$ cat src/rtl/coreaxitoahbl_pkg.sv
// rtl/coreaxitoahbl_pkg.sv - shared encodings and payload field layout for the AXI-to-AHB-Lite bridge
//
// Contents:
//   skid_state_t   per-channel skid buffer occupancy (EMPTY / ONE / TWO)
//   field widths   fixed AXI3 control field widths (LEN, SIZE, BURST)
//   field offsets  LSB positions of the fixed fields inside the packed
//                  AW/AR and W payloads; ID/ADDR/DATA positions follow from
//                  the top-level width parameters.
package coreaxitoahbl_pkg;

    typedef enum logic [1:0] {
        ST_EMPTY = 2'd0,
        ST_ONE   = 2'd1,
        ST_TWO   = 2'd2
    } skid_state_t;

    localparam int LEN_W   = 4;
    localparam int SIZE_W  = 3;
    localparam int BURST_W = 2;

    // Address-channel payload {ID, ADDR, LEN, SIZE, BURST}, LSB first.
    localparam int AX_CTRL_W    = LEN_W + SIZE_W + BURST_W;
    localparam int AX_BURST_LSB = 0;
    localparam int AX_SIZE_LSB  = AX_BURST_LSB + BURST_W;
    localparam int AX_LEN_LSB   = AX_SIZE_LSB + SIZE_W;
    localparam int AX_ADDR_LSB  = AX_LEN_LSB + LEN_W;

    // Write-data payload {ID, DATA, STRB, LAST}, LSB first.
    localparam int W_LAST_LSB = 0;
    localparam int W_STRB_LSB = 1;

endpackage

$ cat src/rtl/coreaxitoahbl_skid_buf.sv
// rtl/coreaxitoahbl_skid_buf.sv - two-entry registered skid buffer for one valid/ready channel
//
// Ports:
//   ACLK, ARESETN           clock, asynchronous active-low reset
//   in_valid/in_ready/in_data     upstream (master) side; in_ready is a flop
//   out_valid/out_ready/out_data  downstream (controller) side; out_valid and
//                                 out_data are flops
module coreaxitoahbl_skid_buf
    import coreaxitoahbl_pkg::*;
#(
    parameter int WIDTH = 8
) (
    input  logic             ACLK,
    input  logic             ARESETN,
    input  logic             in_valid,
    output logic             in_ready,
    input  logic [WIDTH-1:0] in_data,
    output logic             out_valid,
    input  logic             out_ready,
    output logic [WIDTH-1:0] out_data
);

    skid_state_t      state;
    skid_state_t      next_state;
    logic [WIDTH-1:0] main_q;
    logic [WIDTH-1:0] skid_q;
    logic             accept;
    logic             pop;
    logic             load_main_in;
    logic             load_main_skid;
    logic             load_skid;

    assign accept   = in_valid && in_ready;
    assign pop      = out_valid && out_ready;
    assign out_data = main_q;

    always_comb begin
        next_state     = state;
        load_main_in   = 1'b0;
        load_main_skid = 1'b0;
        load_skid      = 1'b0;
        case (state)
            ST_EMPTY: begin
                if (accept) begin
                    load_main_in = 1'b1;
                    next_state   = ST_ONE;
                end
            end
            ST_ONE: begin
                if (accept && pop) begin
                    load_main_in = 1'b1;
                end else if (accept) begin
                    load_skid  = 1'b1;
                    next_state = ST_TWO;
                end else if (pop) begin
                    next_state = ST_EMPTY;
                end
            end
            ST_TWO: begin
                // in_ready is low here, so only a pop can happen.
                if (pop) begin
                    load_main_skid = 1'b1;
                    next_state     = ST_ONE;
                end
            end
            default: next_state = ST_EMPTY;
        endcase
    end

    // in_ready and out_valid are registered copies of decodes of next_state,
    // so neither side sees combinational logic on these handshakes.
    always_ff @(posedge ACLK or negedge ARESETN) begin
        if (!ARESETN) begin
            state     <= ST_EMPTY;
            in_ready  <= 1'b0;
            out_valid <= 1'b0;
        end else begin
            state     <= next_state;
            in_ready  <= (next_state != ST_TWO);
            out_valid <= (next_state != ST_EMPTY);
        end
    end

    always_ff @(posedge ACLK or negedge ARESETN) begin
        if (!ARESETN) begin
            main_q <= '0;
            skid_q <= '0;
        end else begin
            if (load_main_in) begin
                main_q <= in_data;
            end else if (load_main_skid) begin
                main_q <= skid_q;
            end
            if (load_skid) begin
                skid_q <= in_data;
            end
        end
    end

endmodule

$ cat src/rtl/coreaxitoahbl_axi_in_skid.sv
// rtl/coreaxitoahbl_axi_in_skid.sv - registered AXI slave input stage (AW, W, AR skid buffers)
//
// Ports:
//   ACLK, ARESETN                  clock, asynchronous active-low reset
//   AW*/W*/AR* master fields       inbound AXI3 channel payloads and VALIDs
//   AWREADY/WREADY/ARREADY         registered READYs back to the master
//   AWPayloadOut/WPayloadOut/ARPayloadOut  packed payloads to the slave controller
//   AWVALIDOut/WVALIDOut/ARVALIDOut        registered VALIDs to the controller
//   AWREADYIn/WREADYIn/ARREADYIn           controller READYs
module coreaxitoahbl_axi_in_skid
    import coreaxitoahbl_pkg::*;
#(
    parameter int ID_WIDTH      = 4,
    parameter int ADDR_WIDTH    = 32,
    parameter int AXI_DWIDTH    = 64,
    parameter int AXI_STRBWIDTH = 8,
    localparam int AW_PL_W      = ID_WIDTH + ADDR_WIDTH + AX_CTRL_W,
    localparam int W_PL_W       = ID_WIDTH + AXI_DWIDTH + AXI_STRBWIDTH + 1,
    localparam int AR_PL_W      = AW_PL_W
) (
    input  logic                     ACLK,
    input  logic                     ARESETN,
    input  logic [ID_WIDTH-1:0]      AWID,
    input  logic [ADDR_WIDTH-1:0]    AWADDR,
    input  logic [LEN_W-1:0]         AWLEN,
    input  logic [SIZE_W-1:0]        AWSIZE,
    input  logic [BURST_W-1:0]       AWBURST,
    input  logic                     AWVALID,
    output logic                     AWREADY,
    input  logic [ID_WIDTH-1:0]      WID,
    input  logic [AXI_DWIDTH-1:0]    WDATA,
    input  logic [AXI_STRBWIDTH-1:0] WSTRB,
    input  logic                     WLAST,
    input  logic                     WVALID,
    output logic                     WREADY,
    input  logic [ID_WIDTH-1:0]      ARID,
    input  logic [ADDR_WIDTH-1:0]    ARADDR,
    input  logic [LEN_W-1:0]         ARLEN,
    input  logic [SIZE_W-1:0]        ARSIZE,
    input  logic [BURST_W-1:0]       ARBURST,
    input  logic                     ARVALID,
    output logic                     ARREADY,
    output logic [AW_PL_W-1:0]       AWPayloadOut,
    output logic [W_PL_W-1:0]        WPayloadOut,
    output logic [AR_PL_W-1:0]       ARPayloadOut,
    output logic                     AWVALIDOut,
    output logic                     WVALIDOut,
    output logic                     ARVALIDOut,
    input  logic                     AWREADYIn,
    input  logic                     WREADYIn,
    input  logic                     ARREADYIn
);

    localparam int AX_ID_LSB  = AX_ADDR_LSB + ADDR_WIDTH;
    localparam int W_DATA_LSB = W_STRB_LSB + AXI_STRBWIDTH;
    localparam int W_ID_LSB   = W_DATA_LSB + AXI_DWIDTH;

    logic [AW_PL_W-1:0] aw_pl;
    logic [W_PL_W-1:0]  w_pl;
    logic [AR_PL_W-1:0] ar_pl;

    always_comb begin
        aw_pl = '0;
        aw_pl[AX_BURST_LSB +: BURST_W]  = AWBURST;
        aw_pl[AX_SIZE_LSB  +: SIZE_W]   = AWSIZE;
        aw_pl[AX_LEN_LSB   +: LEN_W]    = AWLEN;
        aw_pl[AX_ADDR_LSB  +: ADDR_WIDTH] = AWADDR;
        aw_pl[AX_ID_LSB    +: ID_WIDTH] = AWID;

        ar_pl = '0;
        ar_pl[AX_BURST_LSB +: BURST_W]  = ARBURST;
        ar_pl[AX_SIZE_LSB  +: SIZE_W]   = ARSIZE;
        ar_pl[AX_LEN_LSB   +: LEN_W]    = ARLEN;
        ar_pl[AX_ADDR_LSB  +: ADDR_WIDTH] = ARADDR;
        ar_pl[AX_ID_LSB    +: ID_WIDTH] = ARID;

        w_pl = '0;
        w_pl[W_LAST_LSB]                  = WLAST;
        w_pl[W_STRB_LSB +: AXI_STRBWIDTH] = WSTRB;
        w_pl[W_DATA_LSB +: AXI_DWIDTH]    = WDATA;
        w_pl[W_ID_LSB   +: ID_WIDTH]      = WID;
    end

    coreaxitoahbl_skid_buf #(.WIDTH(AW_PL_W)) u_aw_skid (
        .ACLK      (ACLK),
        .ARESETN   (ARESETN),
        .in_valid  (AWVALID),
        .in_ready  (AWREADY),
        .in_data   (aw_pl),
        .out_valid (AWVALIDOut),
        .out_ready (AWREADYIn),
        .out_data  (AWPayloadOut)
    );

    coreaxitoahbl_skid_buf #(.WIDTH(W_PL_W)) u_w_skid (
        .ACLK      (ACLK),
        .ARESETN   (ARESETN),
        .in_valid  (WVALID),
        .in_ready  (WREADY),
        .in_data   (w_pl),
        .out_valid (WVALIDOut),
        .out_ready (WREADYIn),
        .out_data  (WPayloadOut)
    );

    coreaxitoahbl_skid_buf #(.WIDTH(AR_PL_W)) u_ar_skid (
        .ACLK      (ACLK),
        .ARESETN   (ARESETN),
        .in_valid  (ARVALID),
        .in_ready  (ARREADY),
        .in_data   (ar_pl),
        .out_valid (ARVALIDOut),
        .out_ready (ARREADYIn),
        .out_data  (ARPayloadOut)
    );

endmodule

$ cat config.mk
export PLATFORM = ihp-sg13g2
export DESIGN_NAME = coreaxitoahbl_axi_in_skid
export DESIGN_NICKNAME = d
export VERILOG_FILES = /design/src/rtl/coreaxitoahbl_pkg.sv /design/src/rtl/coreaxitoahbl_skid_buf.sv /design/src/rtl/coreaxitoahbl_axi_in_skid.sv
export SDC_FILE = /design/constraint.sdc
export NUM_CORES = 1
export LEC_CHECK = 0
export ABC_AREA = 0
export BUFFER_PORTS_ARGS = -buffer_cell sg13g2_buf_2
export CORE_MARGIN = 20
export CORE_UTILIZATION = 55
export CTS_CLUSTER_DIAMETER = 200
export DETAILED_ROUTE_END_ITERATION = 16
export GPL_ROUTABILITY_DRIVEN = 1
export PLACE_DENSITY = 0.82
export SLEW_MARGIN = 20
export SYNTH_ARGS = -nofsm -noshare
export SYNTH_HDL_FRONTEND = slang
export SYNTH_HIERARCHICAL = 1
export SYNTH_SLANG_ARGS = --single-unit
$ cat constraint.sdc
create_clock -name ACLK -period 1.53 [get_ports ACLK]
set_clock_uncertainty 0.1 [all_clocks]
set_input_delay 0.153 -clock ACLK [delete_from_list [all_inputs] [get_ports ACLK]]
set_output_delay 0.153 -clock ACLK [all_outputs]
set_load 0.01 [all_outputs]
# After elaboration in Yosys (flattened, before gate mapping)
# Cells that the tools add are included.
# word_totals
ff_bits,346
elab_cells,87
output_inout_bits,173
inputBits,175
# op_classes
n_mux,45
n_reduce_logical,18
n_eq_ne,9
# ops
operator,n
$mux W45,4
$mux W77,2
$mux W2,15
$mux W1,18
$pmux W2 S3,3
$reduce_bool A2 Y1,6
$logic_and A1 B1 Y1,9
$eq A2 B1 Y1 const B,3
$eq A2 B2 Y1 const B,3
$logic_not A2 Y1,3
$ne A2 B2 Y1 const B,3
$pmux W1 S2,3

# Depth between registers and ports, before layout
# Gate-level depths: netlist of run 1.
# depth
word_depth,6
ltp_mapped,7
ltp_nobuf,4

# Modules after synthesis
# Netlist of run 1, hierarchy kept.
# by_module_without_submodules
module,area_per_inst_um2,cells_each,seq_area_each_um2,n_inst
coreaxitoahbl_skid_buf (u_ar_skid ...),7575.1,261,4604.9,2
coreaxitoahbl_skid_buf (u_w_skid),12991.1,433,7740.2,1

# Least setup slack after synthesis of run 1
# OpenSTA, ideal clock, no wires.
# synth_path
path_type,flip-flop to flip-flop
from,register u_w_skid.out_valid
to,register u_w_skid.main_q[27] (netlist: u_w_skid/out_data[27])
setup_slack_ns,0.441
synth_period_minus_slack_ns,1.089
n_path_buf,3
stages_incl_launch_ff,8
setup_time_ns,0.122
t_required_ns,1.308
arrival_ns,0.867
path_cell_list,dfrbpq_1 > nand2_2 > nor2_2 > buf_8 > buf_16 > buf_16 > mux2_1 > mux2_1
# synth_via
elab_chain_len,5
elab_cells_between_ends,8
classes_between,mux (5); reduce/logical (3)
# synth_rtl
item,line,rtl
from (decl),coreaxitoahbl_skid_buf.sv:18,"output logic out_valid,"
from (signal assigned),coreaxitoahbl_skid_buf.sv:80,out_valid <= (next_state != ST_EMPTY);
$logic_and A1 B1 Y1 *,coreaxitoahbl_skid_buf.sv:34,assign pop = out_valid && out_ready;
$logic_and A1 B1 Y1,coreaxitoahbl_skid_buf.sv:50,if (accept && pop) begin
$mux W1,coreaxitoahbl_skid_buf.sv:50,
$pmux W1 S2,coreaxitoahbl_skid_buf.sv:42,case (state)
$mux W77 / $reduce_bool A2 Y1 (equally long branches),n/a,
to (signal assigned),coreaxitoahbl_skid_buf.sv:90,main_q <= in_data;
to (signal assigned),coreaxitoahbl_skid_buf.sv:92,main_q <= skid_q;
to (decl),coreaxitoahbl_skid_buf.sv:25,logic [WIDTH-1:0] main_q;
# Mark *: on every way between the ends. The rest lies on a longest branch, timed or not.
# A chain may end at the register's enable or synchronous reset.

# Final worst setup path of run 1
# layout_path
from,input port AWREADYIn
to,register u_aw_skid.main_q[21] (netlist: u_aw_skid/out_data[21])
# layout_via
elab_chain_len,5
elab_cells_between_ends,8
classes_between,mux (5); reduce/logical (3)
# layout_rtl
item,line,rtl
from (decl),coreaxitoahbl_axi_in_skid.sv:49,"input logic AWREADYIn,"
$logic_and A1 B1 Y1 *,coreaxitoahbl_skid_buf.sv:34,
$logic_and A1 B1 Y1,coreaxitoahbl_skid_buf.sv:50,
$mux W1,coreaxitoahbl_skid_buf.sv:50,
$pmux W1 S2,coreaxitoahbl_skid_buf.sv:42,
$mux W45 / $reduce_bool A2 Y1 (equally long branches),n/a,
to (signal assigned),coreaxitoahbl_skid_buf.sv:90,
to (signal assigned),coreaxitoahbl_skid_buf.sv:92,
to (decl),coreaxitoahbl_skid_buf.sv:25,
# Marks and branches as above.

==> results_dict.tcl, run 1 <==
set metrics [dict create \
    min_period_ns 1.47 \
    r2r_start "u_aw_skid/state[1]$_DFF_PN0_" \
    viasPerCell 6.22 \
    cp-end-kind "flop" \
    htree_levels 3 \
    syn_inst 955 \
    dr_wl_metal4_microns 1670 \
    via_count 10100 \
    whs_ns 0.0372 \
    die_y_microns 266 \
    fin_setup_tns_ns 0 \
    grt_pass1_wl_microns 89100 \
    final_antenna_net_count 0 \
    die_w_microns 266 \
    nNetsFinal 1801 \
    hold_viol 0 \
    p_leak_nw 1260 \
    ys_seq_area_frac 0.602 \
    ys_types 19 \
    powerDensity_nw_per_um2 1060 \
    antenna_cells 0 \
    clkSinkCount 346 \
    synth_ff_type "dfrbpq_1" \
    overflow 0 \
    netlist_area_sq_um 28100 \
    syn_nets 1130 \
    slew-limit-headroom 0.881 \
    rsz0062_at_grt "no" \
    final_max_slew_viol_count 0 \
    cp_common_cell "mux2_1" \
    rows 59 \
    grt_pass1_vias 11200 \
    setup_viol_count_final 0 \
    drc 0 \
    routabilityCongestion 0.571 \
    critical_path_required_ns 1.62 \
    clk_pin_slew_ns 0.03 \
    min_period_over_period 0.963 \
    ys_warn_count 6 \
    antenna_found_initial 0 \
    crit_start "AWREADYIn" \
    final_cell_mix "mux2_1 (494), buf_2 (393), dfrbpq_1 (346)" \
    place_hpwl_microns 41700 \
    startpoint_type "input pin" \
    path_buf_inv 3 \
    critical-path-max-stage-delay_ns 0.34 \
    status "finished clean" \
    maxCapViolCount 0 \
    wl_metal3_microns 25000 \
    path_class "input pin to flop" \
    crit_arrival_ns 1.56 \
    wl_per_cell_microns 37.1 \
    syn_area_per_cell_sq_um 29.5 \
    critPathMaxFanout 8 \
    ir_worst_vdd_mv 10.3 \
    drt-pass1-iter-count 4 \
    area_growth_pct 30.2 \
    fp.dieArea_sq_um 70900 \
    fmax_ghz 0.679 \
    cts.path.max_buffers 3 \
    fillers 1772 \
    n_tap_cell 0 \
    ys_ff_latch 346 \
    cpMaxStageDelayCell "dlygate4sd3_1" \
    final_common_cell "mux2_1" \
    drv_fanout 0 \
    drive_gt1_frac 0.317 \
    drt-total-wl_microns 60500 \
    drt-metal2-wl_microns 33800 \
    core-area_sq_um 50300 \
    crit_chain "dlygate4sd3_1 -> buf_2 -> nand2_2 -> nor2_2 -> buf_1 -> mux2_1 -> mux2_1" \
    dr.first_iter.drc_count 468 \
    root_buffer "buf_8" \
    io_pins 348 \
    worstMarginPinSlew_ns 0.297 \
    numCtsBuffers 53 \
    critPathTopFamily "buffers and inverters" \
    cts_setup_buffers 0 \
    clock_latency_ns 0.32 \
    worstHoldPathType "input pin to asynchronous set/reset pin" \
    start_util 0.559 \
    grt_max_degree 9 \
    tritoncts "done" \
    io_buffers 347 \
    gr-usage-all-layers 0.110 \
]
## through the flow
stage | total power, mW | instance area (sq um) | util | worst slack [ns] | cells
floorplan | 27.3 | 28100 | - | 0.441 | 955
global placement | 30.1 | 31400 | 0.625 | 0.210 | 1399
detailed placement | 30.5 | 31400 | 0.625 | 0.0392 | 1401
CTS | 38.5 | 36600 | 0.728 | 0.0474 | 1629
global route | 40.1 | 36700 | 0.728 | 0.0454 | 1629
finish | 38.7 | 36700 | 0.728 | 0.0565 | 1629
## power breakdown
part           total, mW  internal [mW]  switching, mW
Combinational       10.6           6.66           3.92
Sequential          20.5           18.6           1.87
Clock               7.69           5.06           2.63
## repair_timing
action,CTS,global route
gates resized for setup,0,1
endpoints found under the setup margin,0,8
hold buffers,170,0
hold endpoints to repair,340,0
## cell families (layout without fill, tap and decap cells)
logic type | Yosys count | after routing | synth area share
compound gates | 15 | 15 | 0.00522
simple gates | 31 | 31 | 0.0116
buf+inv | 59 | 733 | 0.0553
mux | 504 | 504 | 0.326
flops | 346 | 346 | 0.602
## area by class of cell
type | instances | area (sq um) | share of cell area
Multi-Input combinational cell | 550 | 9640 | 0.263
Timing Repair Buffer | 673 | 7620 | 0.208
Sequential cell | 346 | 17000 | 0.462
Inverter | 2 | 10.9 | 0.000297
Clock buffer | 58 | 2430 | 0.0664
## flip-flops by register name, summed over array words and instances, names as in the netlist, 2 cells and up
register            flops
u_ar_skid/state         2
u_w_skid/skid_q        77
u_aw_skid/out_data     45
u_aw_skid/skid_q       45
u_ar_skid/out_data     45
u_ar_skid/skid_q       45
u_aw_skid/state         2
u_w_skid/out_data      77
u_w_skid/state          2
## final timing paths
check                                                           to  slack [ns]  cells after the start
worst max-delay path            u_aw_skid/out_data[21]$_DFFE_PN0P_        0.06                      7
worst min-delay path               u_w_skid/skid_q[41]$_DFFE_PN0P_        0.04                      1
worst max register to register  u_aw_skid/out_data[21]$_DFFE_PN0P_        0.11                      5
max in group asynchronous          u_w_skid/skid_q[53]$_DFFE_PN0P_        0.62                      6
min in group ACLK                      u_w_skid/state[0]$_DFF_PN0_        0.04                      5
worst min register to register    u_aw_skid/skid_q[39]$_DFFE_PN0P_        0.21                      1
## cells in the mapped netlist (3+ instances only)
master      n  area share
buf_16     10       0.016
nand2_2     9      0.0035
or2_1       3     0.00097
a21o_1      3      0.0014
nor2b_2     3      0.0014
nor2b_1     3     0.00097
nor2_2      6      0.0023
dfrbpq_1  346        0.60
mux2_1    494        0.32
a21oi_1     6      0.0019
o21ai_1     6      0.0019
mux2_2     10      0.0071
buf_8      45       0.038
nand2b_1    3     0.00097
## layer usage
metal   global-route usage  vias up  share of wire
Metal5                   0        -              0
Metal4             0.00528        0          0.028
Metal3               0.159      197           0.41
Metal2               0.289     4866           0.56
Metal1                   -     5077              -
(Power assumes the default switching activity.)
==> run 2, diff against run 1 <==
- HOLD_SLACK_MARGIN: unset -> 0.12
- PLACE_DENSITY: 0.82 -> unset
- PLACE_DENSITY_LB_ADDON: unset -> 0.2
- RECOVER_POWER: unset -> 50
==> run 2 against run 1 <==
Combinational power is 6% lower. Routed wire length is 6.7% lower. Clock power is 0.9% lower. Sequential share of layout area is 0.52 points higher. Global-route usage is 0.76 points lower. Cell count is 0.37% higher. Flip-flop and latch count stayed put. Utilization is 0.81 points lower. Critical path depth is 3 higher. Power is 2.4% lower. Worst setup slack worse by 0.025 ns. Critical path type unchanged. Largest cell class unchanged. Highest routed layer unchanged.
==> results_dict.tcl, run 2 (same netlist as run 1, synthesis figures left out) <==
set metrics [dict create \
    fillers 1973 \
    startpoint_type "input pin" \
    rsz0062_at_grt "no" \
    start_util 0.559 \
    drt-total-wl_microns 56400 \
    multi_input_area_sq_um 9620 \
    ir_worst_vdd_mv 10.6 \
    fp.dieArea_sq_um 70900 \
    fin_util 0.720 \
    status "finished clean" \
    gr-usage-all-layers 0.102 \
    critical-path-max-stage-delay_ns 0.37 \
    antenna_cells 0 \
    antenna_found_initial 0 \
    grt_pass1_vias 11100 \
    wl_per_cell_microns 34.5 \
    core-area_sq_um 50300 \
    fmax_ghz 0.667 \
    worstHoldPathType "flop to flop" \
    nNetsFinal 1807 \
    p_leak_nw 1240 \
    drv_fanout 0 \
    n_tap_cell 0 \
    crit_chain "dlygate4sd3_1 -> buf_2 -> nand2_2 -> nand2_1 -> nor2b_2 -> buf_8 -> buf_8 -> buf_2 -> buf_1 -> mux2_1" \
    htree_levels 3 \
    placedCellCount 1403 \
    io_buffers 347 \
    final_max_slew_viol_count 0 \
    dr.first_iter.drc_count 440 \
    cts_setup_buffers 0 \
    setup_viol_count_final 0 \
    critical_path_required_ns 1.62 \
    fin_setup_tns_ns 0 \
    fin_cells 1635 \
    clock_latency_ns 0.31 \
    die_w_microns 266 \
    path_class "input pin to flop" \
    crit_arrival_ns 1.59 \
    final_antenna_net_count 0 \
    root_buffer "buf_8" \
    cpMaxStageDelayCell "dlygate4sd3_1" \
    routabilityCongestion 0.576 \
    grt_pass1_wl_microns 84000 \
    cp-end-kind "flop" \
    viasPerCell 6.03 \
    drt-metal2-wl_microns 31200 \
    wl_metal3_microns 24300 \
    powerDensity_nw_per_um2 1040 \
    hold_viol 0 \
    io_pins 348 \
    min_period_ns 1.50 \
    worstMarginPinSlew_ns 0.267 \
    final_cell_mix "mux2_1 (494), dfrbpq_1 (346), buf_1 (280)" \
    drc 0 \
    final_common_cell "mux2_1" \
    min_period_over_period 0.979 \
    regArea_sq_um 17000 \
    drive_gt1_frac 0.189 \
    maxCapViolCount 0 \
    drt-pass1-iter-count 4 \
    slew-limit-headroom 0.894 \
    place_hpwl_microns 41300 \
    area_growth_pct 28.8 \
    tritoncts "done" \
    overflow 0 \
    dr_wl_metal4_microns 943 \
    grt_max_degree 9 \
    numCtsBuffers 53 \
    rows 59 \
    cts.path.max_buffers 3 \
    clk_pin_slew_ns 0.03 \
    clkSinkCount 346 \
    whs_ns 0.215 \
    via_count 9866 \
    die_y_microns 266 \
    critPathMaxFanout 8 \
]
[run 2: changes by cell type in the layout (fill, tap and decap cells not counted)]
cell / previous run / this run
nand2_1: 0 / 3
buf_1: 74 / 280
nor2b_2: 3 / 2
buf_4: 12 / 9
nand2_2: 9 / 6
buf_8: 33 / 27
nor2b_1: 3 / 4
buf_2: 393 / 198
dlygate4sd3_1: 170 / 174
[run 2: layout make-up]
type                    instances  share of cell area
multi-input cells             550               0.265
repair buffers                679               0.199
flip-flops and latches        346               0.468
inverters                       2            0.000300
clock buffers                  58              0.0672
[run 2: path summary, 6_finish.rpt]
check | startpoint | end | depth (start not counted) | slack, ns
hold / removal | u_w_skid/skid_q[39]$_DFFE_PN0P_ | u_w_skid/skid_q[39]$_DFFE_PN0P_ | 1 | 0.21
max in group asynchronous | ARESETN | u_w_skid/out_data[5]$_DFFE_PN0P_ | 5 | 0.11
hold reg to reg | u_w_skid/skid_q[39]$_DFFE_PN0P_ | u_w_skid/skid_q[39]$_DFFE_PN0P_ | 1 | 0.21
setup / recovery | ARREADYIn | u_ar_skid/skid_q[5]$_DFFE_PN0P_ | 10 | 0.03
setup reg to reg | u_w_skid/state[0]$_DFF_PN0_ | u_w_skid/out_data[8]$_DFFE_PN0P_ | 7 | 0.09
min in group asynchronous | ARESETN | u_aw_skid/out_data[41]$_DFFE_PN0P_ | 2 | 0.42
[run 2: metrics by stage]
step                setup slack (ns)  cell area (sq um)  power, mW
finish                        0.0314              36200       37.8
global route                 0.00667              36200       39.3
CTS                           0.0284              36600       38.4
detailed placement            0.0373              31400       30.4
global placement               0.242              31300       30.1
floorplan                      0.441              28100       27.3
[run 2: timing repair]
item | CTS | global route
setup endpoints to repair | 0 | 1
endpoints found under the hold margin | 350 | 0
resized for setup | 0 | 1
hold buffers | 174 | 0
[run 2: power by group]
| part | internal, mW | total, mW | switching [mW] |
|---|---|---|---|
| clock network | 5.06 | 7.62 | 2.57 |
| logic | 6.17 | 9.93 | 3.76 |
| registers | 18.6 | 20.3 | 1.67 |
[run 2: worst max-delay path, delay by kind of cell]
family                 cells  cell delay, ns
and+or+nand+nor            3            0.37
buffers and inverters      6            0.91
muxes                      1            0.15
[run 2: metal layers]
metal / vias up / track usage / part of all wire
Metal1: 5092 / - / -
Metal2: 4683 / 0.259 / 0.55
Metal3: 91 / 0.157 / 0.43
Metal4: 0 / 0.00264 / 0.017
Metal5: - / 0 / 0
